File: src/rtl/pipe_hazard_ctrl_if.sv
// pipe_hazard_ctrl_if: hazard inputs from the pipeline and latch controls back to it.
// Optional perf counter ports exist only when PIPE_HAZARD_CTRL_PERF_EN is defined.
interface pipe_hazard_ctrl_if;
  logic [4:0] id_rs, id_rt, ex_wn;
  logic id_use_rs, id_use_rt, ex_wreg, ex_m2reg, id_redirect;
  logic mem_wmem, mem_m2reg, dmem_ready, dmem_req;
  logic en_pc, en_ifid, flush_ifid, en_idex, en_exmem, en_memwb, freeze, mem_err;
`ifdef PIPE_HAZARD_CTRL_PERF_EN
  logic [31:0] perf_stall, perf_flush;
`endif
  modport master (
    output id_rs, id_rt, ex_wn, id_use_rs, id_use_rt, ex_wreg, ex_m2reg, id_redirect,
    output mem_wmem, mem_m2reg, dmem_ready,
    input dmem_req, en_pc, en_ifid, flush_ifid, en_idex, en_exmem, en_memwb, freeze, mem_err
`ifdef PIPE_HAZARD_CTRL_PERF_EN
    , input perf_stall, perf_flush
`endif
  );
  modport slave (
    input id_rs, id_rt, ex_wn, id_use_rs, id_use_rt, ex_wreg, ex_m2reg, id_redirect,
    input mem_wmem, mem_m2reg, dmem_ready,
    output dmem_req, en_pc, en_ifid, flush_ifid, en_idex, en_exmem, en_memwb, freeze, mem_err
`ifdef PIPE_HAZARD_CTRL_PERF_EN
    , output perf_stall, perf_flush
`endif
  );
endinterface

File: src/rtl/pipe_hazard_ctrl.sv
// pipe_hazard_ctrl: load-use stall, redirect flush and data-memory wait sequencing.
// Define PIPE_HAZARD_CTRL_PERF_EN to add perf_stall/perf_flush counters.
module pipe_hazard_ctrl #(
  parameter int TIMEOUT_CYC = 64,
  parameter int CNT_W = 8
) (
  input logic clk,
  input logic clrn,
  pipe_hazard_ctrl_if.slave hz
);
  typedef enum logic [1:0] {RUN, WAIT, ERR} state_t;
  state_t state, state_nx;
  logic [CNT_W-1:0] cnt, cnt_nx;
  logic err_q, err_nx, mem_acc, lu, hold, req, stall, flush;
  always_ff @(posedge clk or negedge clrn)
    if (!clrn) begin
      state <= RUN;
      cnt <= '0;
      err_q <= 1'b0;
    end else begin
      state <= state_nx;
      cnt <= cnt_nx;
      err_q <= err_nx;
    end
  always_comb begin
    mem_acc = hz.mem_wmem | hz.mem_m2reg;
    lu = hz.ex_m2reg & hz.ex_wreg & (hz.ex_wn != 5'd0) &
         ((hz.id_use_rs & (hz.id_rs == hz.ex_wn)) | (hz.id_use_rt & (hz.id_rt == hz.ex_wn)));
    state_nx = state;
    cnt_nx = cnt;
    err_nx = err_q;
    hold = 1'b0;
    req = 1'b0;
    case (state)
      RUN: begin
        req = mem_acc;
        if (mem_acc && !hz.dmem_ready) begin
          hold = 1'b1;
          state_nx = WAIT;
          cnt_nx = CNT_W'(1);
        end
      end
      WAIT: begin
        req = 1'b1;
        if (hz.dmem_ready) begin
          state_nx = RUN;
          cnt_nx = '0;
        end else begin
          hold = 1'b1;
          if (cnt == CNT_W'(TIMEOUT_CYC - 1)) begin
            state_nx = ERR;
            err_nx = 1'b1;
          end else cnt_nx = cnt + CNT_W'(1);
        end
      end
      ERR: hold = 1'b1;
      default: begin
        hold = 1'b1;
        state_nx = RUN;
      end
    endcase
    // A load-use stall wins over a redirect: branch operands are not valid yet.
    stall = !hold & lu;
    flush = !hold & !lu & hz.id_redirect;
  end
  assign hz.dmem_req = req;
  assign hz.freeze = hold;
  assign hz.en_pc = !stall;
  assign hz.en_ifid = !stall;
  assign hz.en_idex = !stall;
  assign hz.en_exmem = 1'b1;
  assign hz.en_memwb = 1'b1;
  assign hz.flush_ifid = flush;
  assign hz.mem_err = err_q;
`ifdef PIPE_HAZARD_CTRL_PERF_EN
  logic [31:0] perf_stall_q, perf_flush_q;
  always_ff @(posedge clk or negedge clrn)
    if (!clrn) begin
      perf_stall_q <= '0;
      perf_flush_q <= '0;
    end else begin
      perf_stall_q <= perf_stall_q + {31'd0, hold | stall};
      perf_flush_q <= perf_flush_q + {31'd0, flush};
    end
  assign hz.perf_stall = perf_stall_q;
  assign hz.perf_flush = perf_flush_q;
`endif
endmodule

File: src/flat_wrapper.sv
// flat-port wrapper written by rule: the top's interface ports become plain ports
module pipe_hazard_ctrl_flat 
#(
  parameter int TIMEOUT_CYC = 64,
  parameter int CNT_W = 8
)
  (clk, clrn, hz_id_rs, hz_id_rt, hz_ex_wn, hz_id_use_rs, hz_id_use_rt, hz_ex_wreg, hz_ex_m2reg, hz_id_redirect, hz_mem_wmem, hz_mem_m2reg, hz_dmem_ready, hz_dmem_req, hz_en_pc, hz_en_ifid, hz_flush_ifid, hz_en_idex, hz_en_exmem, hz_en_memwb, hz_freeze, hz_mem_err);
  pipe_hazard_ctrl_if hz_i ();
  input logic clk;
  input logic clrn;
  input wire logic [$bits(hz_i.id_rs)-1:0] hz_id_rs;
  input wire logic [$bits(hz_i.id_rt)-1:0] hz_id_rt;
  input wire logic [$bits(hz_i.ex_wn)-1:0] hz_ex_wn;
  input wire logic [$bits(hz_i.id_use_rs)-1:0] hz_id_use_rs;
  input wire logic [$bits(hz_i.id_use_rt)-1:0] hz_id_use_rt;
  input wire logic [$bits(hz_i.ex_wreg)-1:0] hz_ex_wreg;
  input wire logic [$bits(hz_i.ex_m2reg)-1:0] hz_ex_m2reg;
  input wire logic [$bits(hz_i.id_redirect)-1:0] hz_id_redirect;
  input wire logic [$bits(hz_i.mem_wmem)-1:0] hz_mem_wmem;
  input wire logic [$bits(hz_i.mem_m2reg)-1:0] hz_mem_m2reg;
  input wire logic [$bits(hz_i.dmem_ready)-1:0] hz_dmem_ready;
  output wire logic [$bits(hz_i.dmem_req)-1:0] hz_dmem_req;
  output wire logic [$bits(hz_i.en_pc)-1:0] hz_en_pc;
  output wire logic [$bits(hz_i.en_ifid)-1:0] hz_en_ifid;
  output wire logic [$bits(hz_i.flush_ifid)-1:0] hz_flush_ifid;
  output wire logic [$bits(hz_i.en_idex)-1:0] hz_en_idex;
  output wire logic [$bits(hz_i.en_exmem)-1:0] hz_en_exmem;
  output wire logic [$bits(hz_i.en_memwb)-1:0] hz_en_memwb;
  output wire logic [$bits(hz_i.freeze)-1:0] hz_freeze;
  output wire logic [$bits(hz_i.mem_err)-1:0] hz_mem_err;
  assign hz_i.id_rs = hz_id_rs;
  assign hz_i.id_rt = hz_id_rt;
  assign hz_i.ex_wn = hz_ex_wn;
  assign hz_i.id_use_rs = hz_id_use_rs;
  assign hz_i.id_use_rt = hz_id_use_rt;
  assign hz_i.ex_wreg = hz_ex_wreg;
  assign hz_i.ex_m2reg = hz_ex_m2reg;
  assign hz_i.id_redirect = hz_id_redirect;
  assign hz_i.mem_wmem = hz_mem_wmem;
  assign hz_i.mem_m2reg = hz_mem_m2reg;
  assign hz_i.dmem_ready = hz_dmem_ready;
  assign hz_dmem_req = hz_i.dmem_req;
  assign hz_en_pc = hz_i.en_pc;
  assign hz_en_ifid = hz_i.en_ifid;
  assign hz_flush_ifid = hz_i.flush_ifid;
  assign hz_en_idex = hz_i.en_idex;
  assign hz_en_exmem = hz_i.en_exmem;
  assign hz_en_memwb = hz_i.en_memwb;
  assign hz_freeze = hz_i.freeze;
  assign hz_mem_err = hz_i.mem_err;
  pipe_hazard_ctrl #(.TIMEOUT_CYC(TIMEOUT_CYC), .CNT_W(CNT_W)) u_core (.clk(clk), .clrn(clrn), .hz(hz_i));
endmodule
File: config.mk
export PLATFORM = asap7
export DESIGN_NAME = pipe_hazard_ctrl_flat
export DESIGN_NICKNAME = d
export VERILOG_FILES = /design/src/rtl/pipe_hazard_ctrl_if.sv /design/src/rtl/pipe_hazard_ctrl.sv /design/src/flat_wrapper.sv
export SDC_FILE = /design/constraint.sdc
export NUM_CORES = 1
export LEC_CHECK = 0
export BUFFER_PORTS_ARGS = -buffer_cell BUFx2_ASAP7_75t_R
export CAP_MARGIN = 20
export CORE_MARGIN = 0.75
export CORE_UTILIZATION = 50
export CORNER = TC
export DETAILED_ROUTE_END_ITERATION = 10
export PLACE_DENSITY = 0.85
export SLEW_MARGIN = 25
export SYNTH_ARGS = -nofsm -noshare
export SYNTH_HDL_FRONTEND = slang
export SYNTH_SLANG_ARGS = --single-unit
export TNS_END_PERCENT = 30
File: constraint.sdc
# times in ps, capacitances in fF
create_clock -name clk -period 900 [get_ports clk]
set_input_delay 270 -clock clk [delete_from_list [all_inputs] [get_ports clk]]
set_output_delay 270 -clock clk [all_outputs]
set_load 1 [all_outputs]
Word-level counts from Yosys, hierarchy flattened
Cells that the tools add are included.

storage, ports and cells
  input bits = 25
  memory bits (writable) = 0
  bits in read-only memories = 0
  memories = 0
  register bits after elaboration = 11
  logic and storage cells = 47
  bits in latches = 0

cells by class
  div/mod/pow operators = 0
  add/subtract/negate cells = 1
  $mul = 0
  bitwise operators = 12
  multiplexer cells = 12
  eq/ne operators = 8
  shift-type cells = 0
  magnitude comparators = 0
  reductions and logical operators = 11

operator list
  operator                                        count
  two-way mux 8 bit                               3
  case mux 8 bit (2 select lines)                 1
  == test 5 bit                                   2
  AND reduction 3 bit                             3
  adder 8 x 1 -> 8 bit (second input constant)    1
  bitwise AND 1 bit                               8
  == test 8 x 6 -> 1 bit (second input constant)  1
  two-way mux 2 bit                               3
  case mux 2 bit (3 select lines)                 1
  nonzero test 5 bit                              1
  logical NOT 1 bit                               4
  case mux 1 bit (2 select lines)                 2
  != test 3 x 2 -> 1 bit (second input constant)  1
  != test 3 bit (second input constant)           1
  == test 2 x 1 -> 1 bit (second input constant)  1
  == test 2 bit (second input constant)           1
  logical NOT 2 bit                               1
  two-way mux 1 bit                               2
  != test 2 x 1 -> 1 bit (second input constant)  1
  NOT 1 bit                                       2
  bitwise OR 1 bit                                2
  nonzero test 2 bit                              1
  logical AND 1 bit                               1

Logic depth before layout (Yosys ltp)
Gate-level depths: netlist (run 1).

  depth in word-level cells = 7
  depth in mapped cells = 6
  mapped depth without buffers = 5

Worst setup path after synthesis (run 1)
OpenSTA, ideal clock, no wires.

  path kind = in2out
  from = input hz_id_rs[0]
  to = output hz_en_ifid
  arrival time = 424.6 ps
  path slack = 205.4 ps
  stages on the path = 6
  path through = XNOR2x2 > OA211x2 > AND4x1 > OA211x2 > INVx1 > BUFx2

between the ends
  cells in the longest elaborated chain, start to end = 6

RTL lines
  element            RTL line                RTL
  start, declared    flat_wrapper.sv:11      input wire logic [$bits(hz_i.id_rs)-1:0] hz_id_rs;
  == test 5 bit      pipe_hazard_ctrl.sv:28  ((hz.id_use_rs & (hz.id_rs == hz.ex_wn)) | (hz.id_use_rt & (hz.id_rt == hz.ex_wn)));
  bitwise AND 1 bit  pipe_hazard_ctrl.sv:28
  bitwise OR 1 bit   pipe_hazard_ctrl.sv:28
  bitwise AND 1 bit  pipe_hazard_ctrl.sv:27  lu = hz.ex_m2reg & hz.ex_wreg & (hz.ex_wn != 5'd0) &
  bitwise AND 1 bit  pipe_hazard_ctrl.sv:63  stall = !hold & lu;
  logical NOT 1 bit  --
  end, declared      flat_wrapper.sv:24      output wire logic [$bits(hz_i.en_ifid)-1:0] hz_en_ifid;

Every way passes these cells.

Worst setup path in the final report (run 1)
  from = input hz_ex_wn[0]
  to = output hz_en_pc

between the ends
  cells in the longest elaborated chain, start to end = 6
  elaborated cells on any way between the ends = 10
  those cells by class = 2 x eq/ne; 6 x bitwise; 2 x reduce/logical

RTL lines
  element              RTL line                RTL
  start, declared      flat_wrapper.sv:13      input wire logic [$bits(hz_i.ex_wn)-1:0] hz_ex_wn;
  == test 5 bit        pipe_hazard_ctrl.sv:28
  bitwise AND 1 bit    pipe_hazard_ctrl.sv:28
  bitwise OR 1 bit     pipe_hazard_ctrl.sv:28
  bitwise AND 1 bit *  pipe_hazard_ctrl.sv:27
  bitwise AND 1 bit *  pipe_hazard_ctrl.sv:63
  logical NOT 1 bit *  pipe_hazard_ctrl.sv:68  assign hz.en_pc = !stall;
  end, declared        flat_wrapper.sv:23      output wire logic [$bits(hz_i.en_pc)-1:0] hz_en_pc;

Mark *: on every way between the ends. The rest lies on a longest branch, timed or not.

==> key figures, run 1 <==
Die
  • Initial Utilization: 51.6%
  • Core area: 24.1 um2
  • Die area: 42.2 um2
  • Die Span Y: 6.49 um
  • IO Pins: 34
  • Site row count: 18
  • Die W: 6.49 um

Drt
  • M2 wire length: 76 um
  • DR vias/cell: 5.78
  • Drt drc: 0
  • Post-DRT Antenna Nets: 0
  • DR WL M3: 113 um
  • DR pass1 iterations: 2
  • Wire per inst: 1.32 um
  • Total number of vias: 994
  • M4 routed WL: 19 um
  • DRT iter0 DRCs: 33
  • WL final: 227 um

Worst hold path
  • HP Start: u_core.cnt[7]
  • Worst hold path type: reg -> reg

Timing
  • Final Hold Vio Count: 0
  • Final setup fails: 0
  • Setup WS post-layout: ~180 ps
  • Least-Margin Pin Slew: 76.5 ps
  • RSZ-0062 raised after global routing: false
  • Tmin final: 718 ps
  • Clock skew: 3.06 ps
  • F_max: 1390 MHz
  • Setup TNS: 0 ps
  • Period utilization: 79.7%
  • Slew Limit Headroom: 76.1%
  • Final Hold Slack: 59.4 ps
  • Final Max Tran Viols: 0

Global route
  • Vias in the first global route: 1007
  • All-Layer GR Usage: slightly above 7%
  • Overflow after GRT: 0
  • Largest net degree at the start of global routing: 12
  • First-pass GRT wire length: 384 um

Yosys
  • Cell count after synthesis: 95
  • Unique masters post-synth: 23
  • Sequential share of the synthesized area: about 33%
  • Seq cells post-synth: 11
  • Synth area leader: DFFASRHQNx1
  • Synth Cell Area: 12.5 um2
  • Area contributors post-synth: DFFASRHQNx1 33%, XNOR2x2 12%, OAI22x1 4.7%
  • Avg Synthesized Cell Area: 0.131 um2
  • Area share of the largest cell type after synthesis: 33.5%
  • Synth warn: 1

Worst setup path
  • R2r startpoint: u_core.cnt[1]
  • Critical path type: in -> out
  • Critical Path Start: hz_ex_wn[0]
  • Cell Chain, Critical Path: BUFx2 -> XNOR2x2 -> OA211x2 -> AND4x1 -> OA211x2 -> INVx1 -> BUFx2
  • Crit path buf inv count: 3
  • CP Capture Type: output port
  • Crit path DAT: 448 ps
  • Cell family with most CP delay: compound AO/OA/AOI/OAI gates
  • CP required: 630 ps
  • CP max-delay cell: OA211x2
  • Max FO, Critical Path: 3
  • Critical Path Max Stage Delay: 36 ps
  • Startpoint types: input pin

Placed design
  • Detailed placement HPWL: 197 um
  • Pre-CTS setup slack: 181 ps
  • PortBufs: 31
  • GP Congestion: 0.489

Power and ir drop
  • Sw Ratio: 36.2%
  • Switch Pwr: 0.0130 mW
  • Sequential share of power: a little over a third
  • Internal: 0.0229 mW
  • Comb pwr share: 37.6%
  • LEAKAGE: ~11 nW
  • Clock network power share: 25.8%
  • Pwr Total: 0.0360 mW
  • Power per cell area: 2240 nW/um2
  • Worst vdd ir: 0.743 mV

Finish
  • Synthesis-to-layout area growth: 29.0%
  • Layout Utilization: 66.6%
  • Nets: 162
  • ANT cells: 0
  • Commonest non-fill, non-tap cells in the layout: 35 x BUFx2, 13 x TIEHIx1, 11 x INVx1, 11 x DFFASRHQNx1, 9 x XNOR2x2
  • Commonest non-fill, non-tap cell in the layout: BUFx2
  • Share of cells above drive strength 1: 43.4%
  • Fill cells: 132

Clocking
  • CTS tree: done
  • Worst-skew pair later-pin latency: around 41 ps
  • CTS buffer count: 3
  • Clk root buf: BUFx2
  • Clk sink count: 11
  • CTS Hold Bufs: 0
  • Resize count post-CTS: 0
  • Postcts setup bufs: 0
  • Clock Pin Slew Worst Setup and Hold Paths: 20 ps
  • Clk buf depth: 2
  • H-tree depth: 1

Job
  • Number of max-cap violations: 0

Status
  • Status: completed
[worst paths after layout]
path / cells after the start / slack (ps) / endpoint
max: 7 / 182 / hz_en_pc
min: 1 / 59 / u_core.cnt[7]
max reg2reg: 5 / 592 / u_core.cnt[3]
min reg2reg: 1 / 59 / u_core.cnt[7]
max in group asynchronous: 1 / 656 / u_core.cnt[6]
min in group asynchronous: 1 / 225 / u_core.cnt[1]
[power by group through the flow]
stage | sequential, mW | combinational (mW) | clock, mW
after global placement | 0.0133 | 0.0133 | 0
final | 0.0132 | 0.0135 | 0.00926
after CTS | 0.0132 | 0.0136 | 0.00941
after floorplan | 0.0127 | 0.0112 | 0
after detailed placement | 0.0134 | 0.0136 | 0
after global routing | 0.0133 | 0.0143 | 0.0100
[area by class of cell]
cell class	count	area, um2	share of cell area [%]
tap	36	1.05	6.53
sequential	11	4.17	25.9
clock buffer	4	0.292	1.81
multi-input combinational	66	7.26	45.1
timing repair buffer	31	2.26	14.1
inverter	11	0.481	2.99
tie	13	0.569	3.54
[registers in the layout, summed over array words and instances, names as in the netlist]
signal and count:
u_core.cnt 8, u_core.state 2, u_core.hz.mem_err 1
[cell usage after synthesis, drive strengths merged]
master	instances
AO21	4
OR2	1
OAI21	3
TIEHI	1
AOI21	2
OR4	3
OR5	2
INV	11
OA21	5
DFFASRHQN	11
NOR2	6
AO32	1
OAI22	4
BUF	6
NAND2	7
AND3	4
OR3	5
OA211	3
XNOR2	9
AND2	4
AND4	3
[cell families after synthesis]
logic type | Yosys count | synth area share (%)
AND/OR/NAND/NOR | 35 | 26.7
AO/OA/AOI/OAI | 22 | 20.0
buffers and inverters | 17 | 7.95
flip-flops | 11 | 33.5
XOR/XNOR | 9 | 11.6
other | 1 | 0.351
[worst register-to-register path, delay by kind of cell, from the launching register on]
family	cells	stage delay (ps)
flops	1	81
compound gates	2	87
simple gates	3	122
[per-layer routing]
metal / vias up / GRT usage, % / part of all wire (%)
M5: 0 / 3.56 / 7.5
M1: 393 / - / -
M7: - / 0 / 0
M2: 505 / 14.5 / 33
M6: 0 / 0 / 0
M4: 26 / 3.02 / 8.4
M3: 70 / 14.4 / 50
[metrics by stage]
step,instance area (um2),instances
2_1_floorplan,13.0,107
3_3_place_gp,15.8,168
3_5_place_dp,15.8,168
4_1_cts,16.1,172
5_1_grt,16.1,172
6_report,16.1,172
(Power assumes the default switching activity.)
==> run 2: changes to the inputs <==
Clock period 900 ps to 720 ps, I/O delays scaled along.
==> run 2 against run 1 <==
Power increased by 25%. Routed wire length increased by 2.6%. Count of clock-buffer cells in the layout unchanged. Worst hold slack got worse by 1.1 ps. Sequential share of layout area unchanged. Combinational power increased by 26%. Final cell count unchanged. Sequential cell count unchanged. Largest power group unchanged. Critical path depth unchanged.
==> key figures, run 2 (synthesis results as in run 1) <==
Clocking
  • CTS tree: done
  • CTS buffer count: 3
  • Resize count post-CTS: 0
  • Clk sink count: 11
  • Clk root buf: BUFx2
  • Clk buf depth: 2
  • Clock Pin Slew Worst Setup and Hold Paths: a little over 20 ps
  • Postcts setup bufs: 0
  • Worst-skew pair later-pin latency: 40 ps
  • CTS Hold Bufs: 0
  • H-tree depth: 1

Drt
  • Drt drc: 0
  • Total number of vias: 1004
  • WL final: 233 um
  • DRT iter0 DRCs: 20
  • M4 routed WL: 20 um
  • Post-DRT Antenna Nets: 0
  • DR pass1 iterations: 2
  • DR vias/cell: 5.84
  • DR WL M3: 117 um
  • Wire per inst: 1.35 um
  • M2 wire length: 75 um

Timing
  • F_max: 1640 MHz
  • Least-Margin Pin Slew: slightly below 80 ps
  • Final setup fails: 0
  • Slew Limit Headroom: 75.6%
  • Clock skew: 2.39 ps
  • Tmin final: 610 ps
  • Final Max Tran Viols: 0
  • Setup TNS: 0 ps
  • Period utilization: between 80% and 90%
  • RSZ-0062 raised after global routing: false
  • Final Hold Vio Count: 0
  • Setup WS post-layout: 110 ps

Finish
  • ANT cells: 0
  • Commonest non-fill, non-tap cells in the layout: 35 x BUFx2, 13 x TIEHIx1, 11 x INVx1, 11 x DFFASRHQNx1, 9 x XNOR2x2
  • Final Instance Count excl. Fillers: about 170
  • Synthesis-to-layout area growth: 29.0%
  • Register with the most flip-flops: u_core.cnt
  • Share of cells above drive strength 1: 43.4%
  • Fill cells: 133
  • Number of flip-flops in the largest register: 8
  • Multi-input logic area: 7.26 um2
  • Nets: 162
  • Commonest non-fill, non-tap cell in the layout: BUFx2
  • Layout Utilization: 66.6%
  • Register area: between 4 and 5 um2

Worst setup path
  • Critical Path Start: hz_ex_wn[0]
  • R2R cell count: 5
  • Crit path DAT: around 390 ps
  • Startpoint types: input pin
  • Worst r2r dst: u_core.cnt[3]
  • R2r startpoint: u_core.cnt[1]
  • Worst Setup EP: hz_en_pc
  • CP Capture Type: output port
  • Max FO, Critical Path: 3
  • Reg-to-reg slack, setup: 412 ps
  • CP required: 504 ps
  • Critical path type: in -> out

Global route
  • Overflow after GRT: 0
  • First-pass GRT wire length: about 390 um
  • All-Layer GR Usage: 7.35%
  • Largest net degree at the start of global routing: 12
  • Vias in the first global route: just over 1000

Status
  • Status: completed

Placed design
  • Pre-CTS setup slack: 110 ps
  • PortBufs: 31
  • Detailed placement HPWL: 199 um
  • GP Congestion: slightly below 0.5
  • Dpl cells: between 150 and 200

Die
  • Die W: 6.49 um
  • IO Pins: 34
  • Site row count: 18
  • Initial Utilization: between 50% and 60%
  • Die area: 42.2 um2
  • Core area: 24.1 um2
  • Die Span Y: 6.49 um

Power and ir drop
  • LEAKAGE: approximately 11 nW
  • Pwr Total: 0.0450 mW
  • Power per cell area: 2800 nW/um2
  • Worst vdd ir: 1.16 mV

Worst hold path
  • Worst hold path type: reg -> reg

Job
  • Number of max-cap violations: 0
[run 2: how the worst min path moves through the flow]
stage	from	end	slack, ps	depth (start not counted)
floorplan	u_core.cnt[7]	u_core.cnt[7]	56	1
global placement	u_core.cnt[7]	u_core.cnt[7]	59	1
detailed placement	u_core.cnt[7]	u_core.cnt[7]	60	1
CTS	u_core.cnt[7]	u_core.cnt[7]	59	1
global route	u_core.cnt[7]	u_core.cnt[7]	62	1
finish	u_core.cnt[7]	u_core.cnt[7]	58	1
[run 2: stage by stage]
| step | hold WS [ps] | area, um2 |
|---|---|---|
| 2_1_floorplan | 56.2 | 13.0 |
| 3_3_place_gp | 58.6 | 15.8 |
| 3_5_place_dp | 60.1 | 15.8 |
| 4_1_cts | 59.4 | 16.1 |
| 5_1_grt | 62.3 | 16.1 |
| 6_report | 58.3 | 16.1 |
[run 2: power breakdown]
part | switching (mW) | internal, mW | total [mW]
Clock | 0.00599 | 0.00562 | 0.0116
Sequential | 0.00239 | 0.0140 | 0.0164
Combinational | 0.00795 | 0.00900 | 0.0170
Total | 0.0163 | 0.0286 | 0.0450
[run 2: metal layers]
metal | vias up | share of wire (%) | track usage [%]
M6 | 0 | 0 | 0
M4 | 27 | 8.6 | 3.02
M7 | - | 0 | 0
M1 | 393 | - | -
M2 | 518 | 32 | 14.4
M3 | 66 | 50 | 14.9
M5 | 0 | 8.2 | 3.87
[run 2: worst max-delay path: stages]
cell and delay [ps]:
BUFx2 18, XNOR2x2 35, OA211x2 36, AND4x1 21
OA211x2 32, INVx1 14, BUFx2 21
[run 2: area by class of cell]
cell class / instances / area share, %
tie: 13 / 3.54
inverter: 11 / 2.99
sequential: 11 / 25.9
clock buffer: 4 / 1.81
tap: 36 / 6.53
timing repair buffer: 31 / 14.1
multi-input combinational: 66 / 45.1
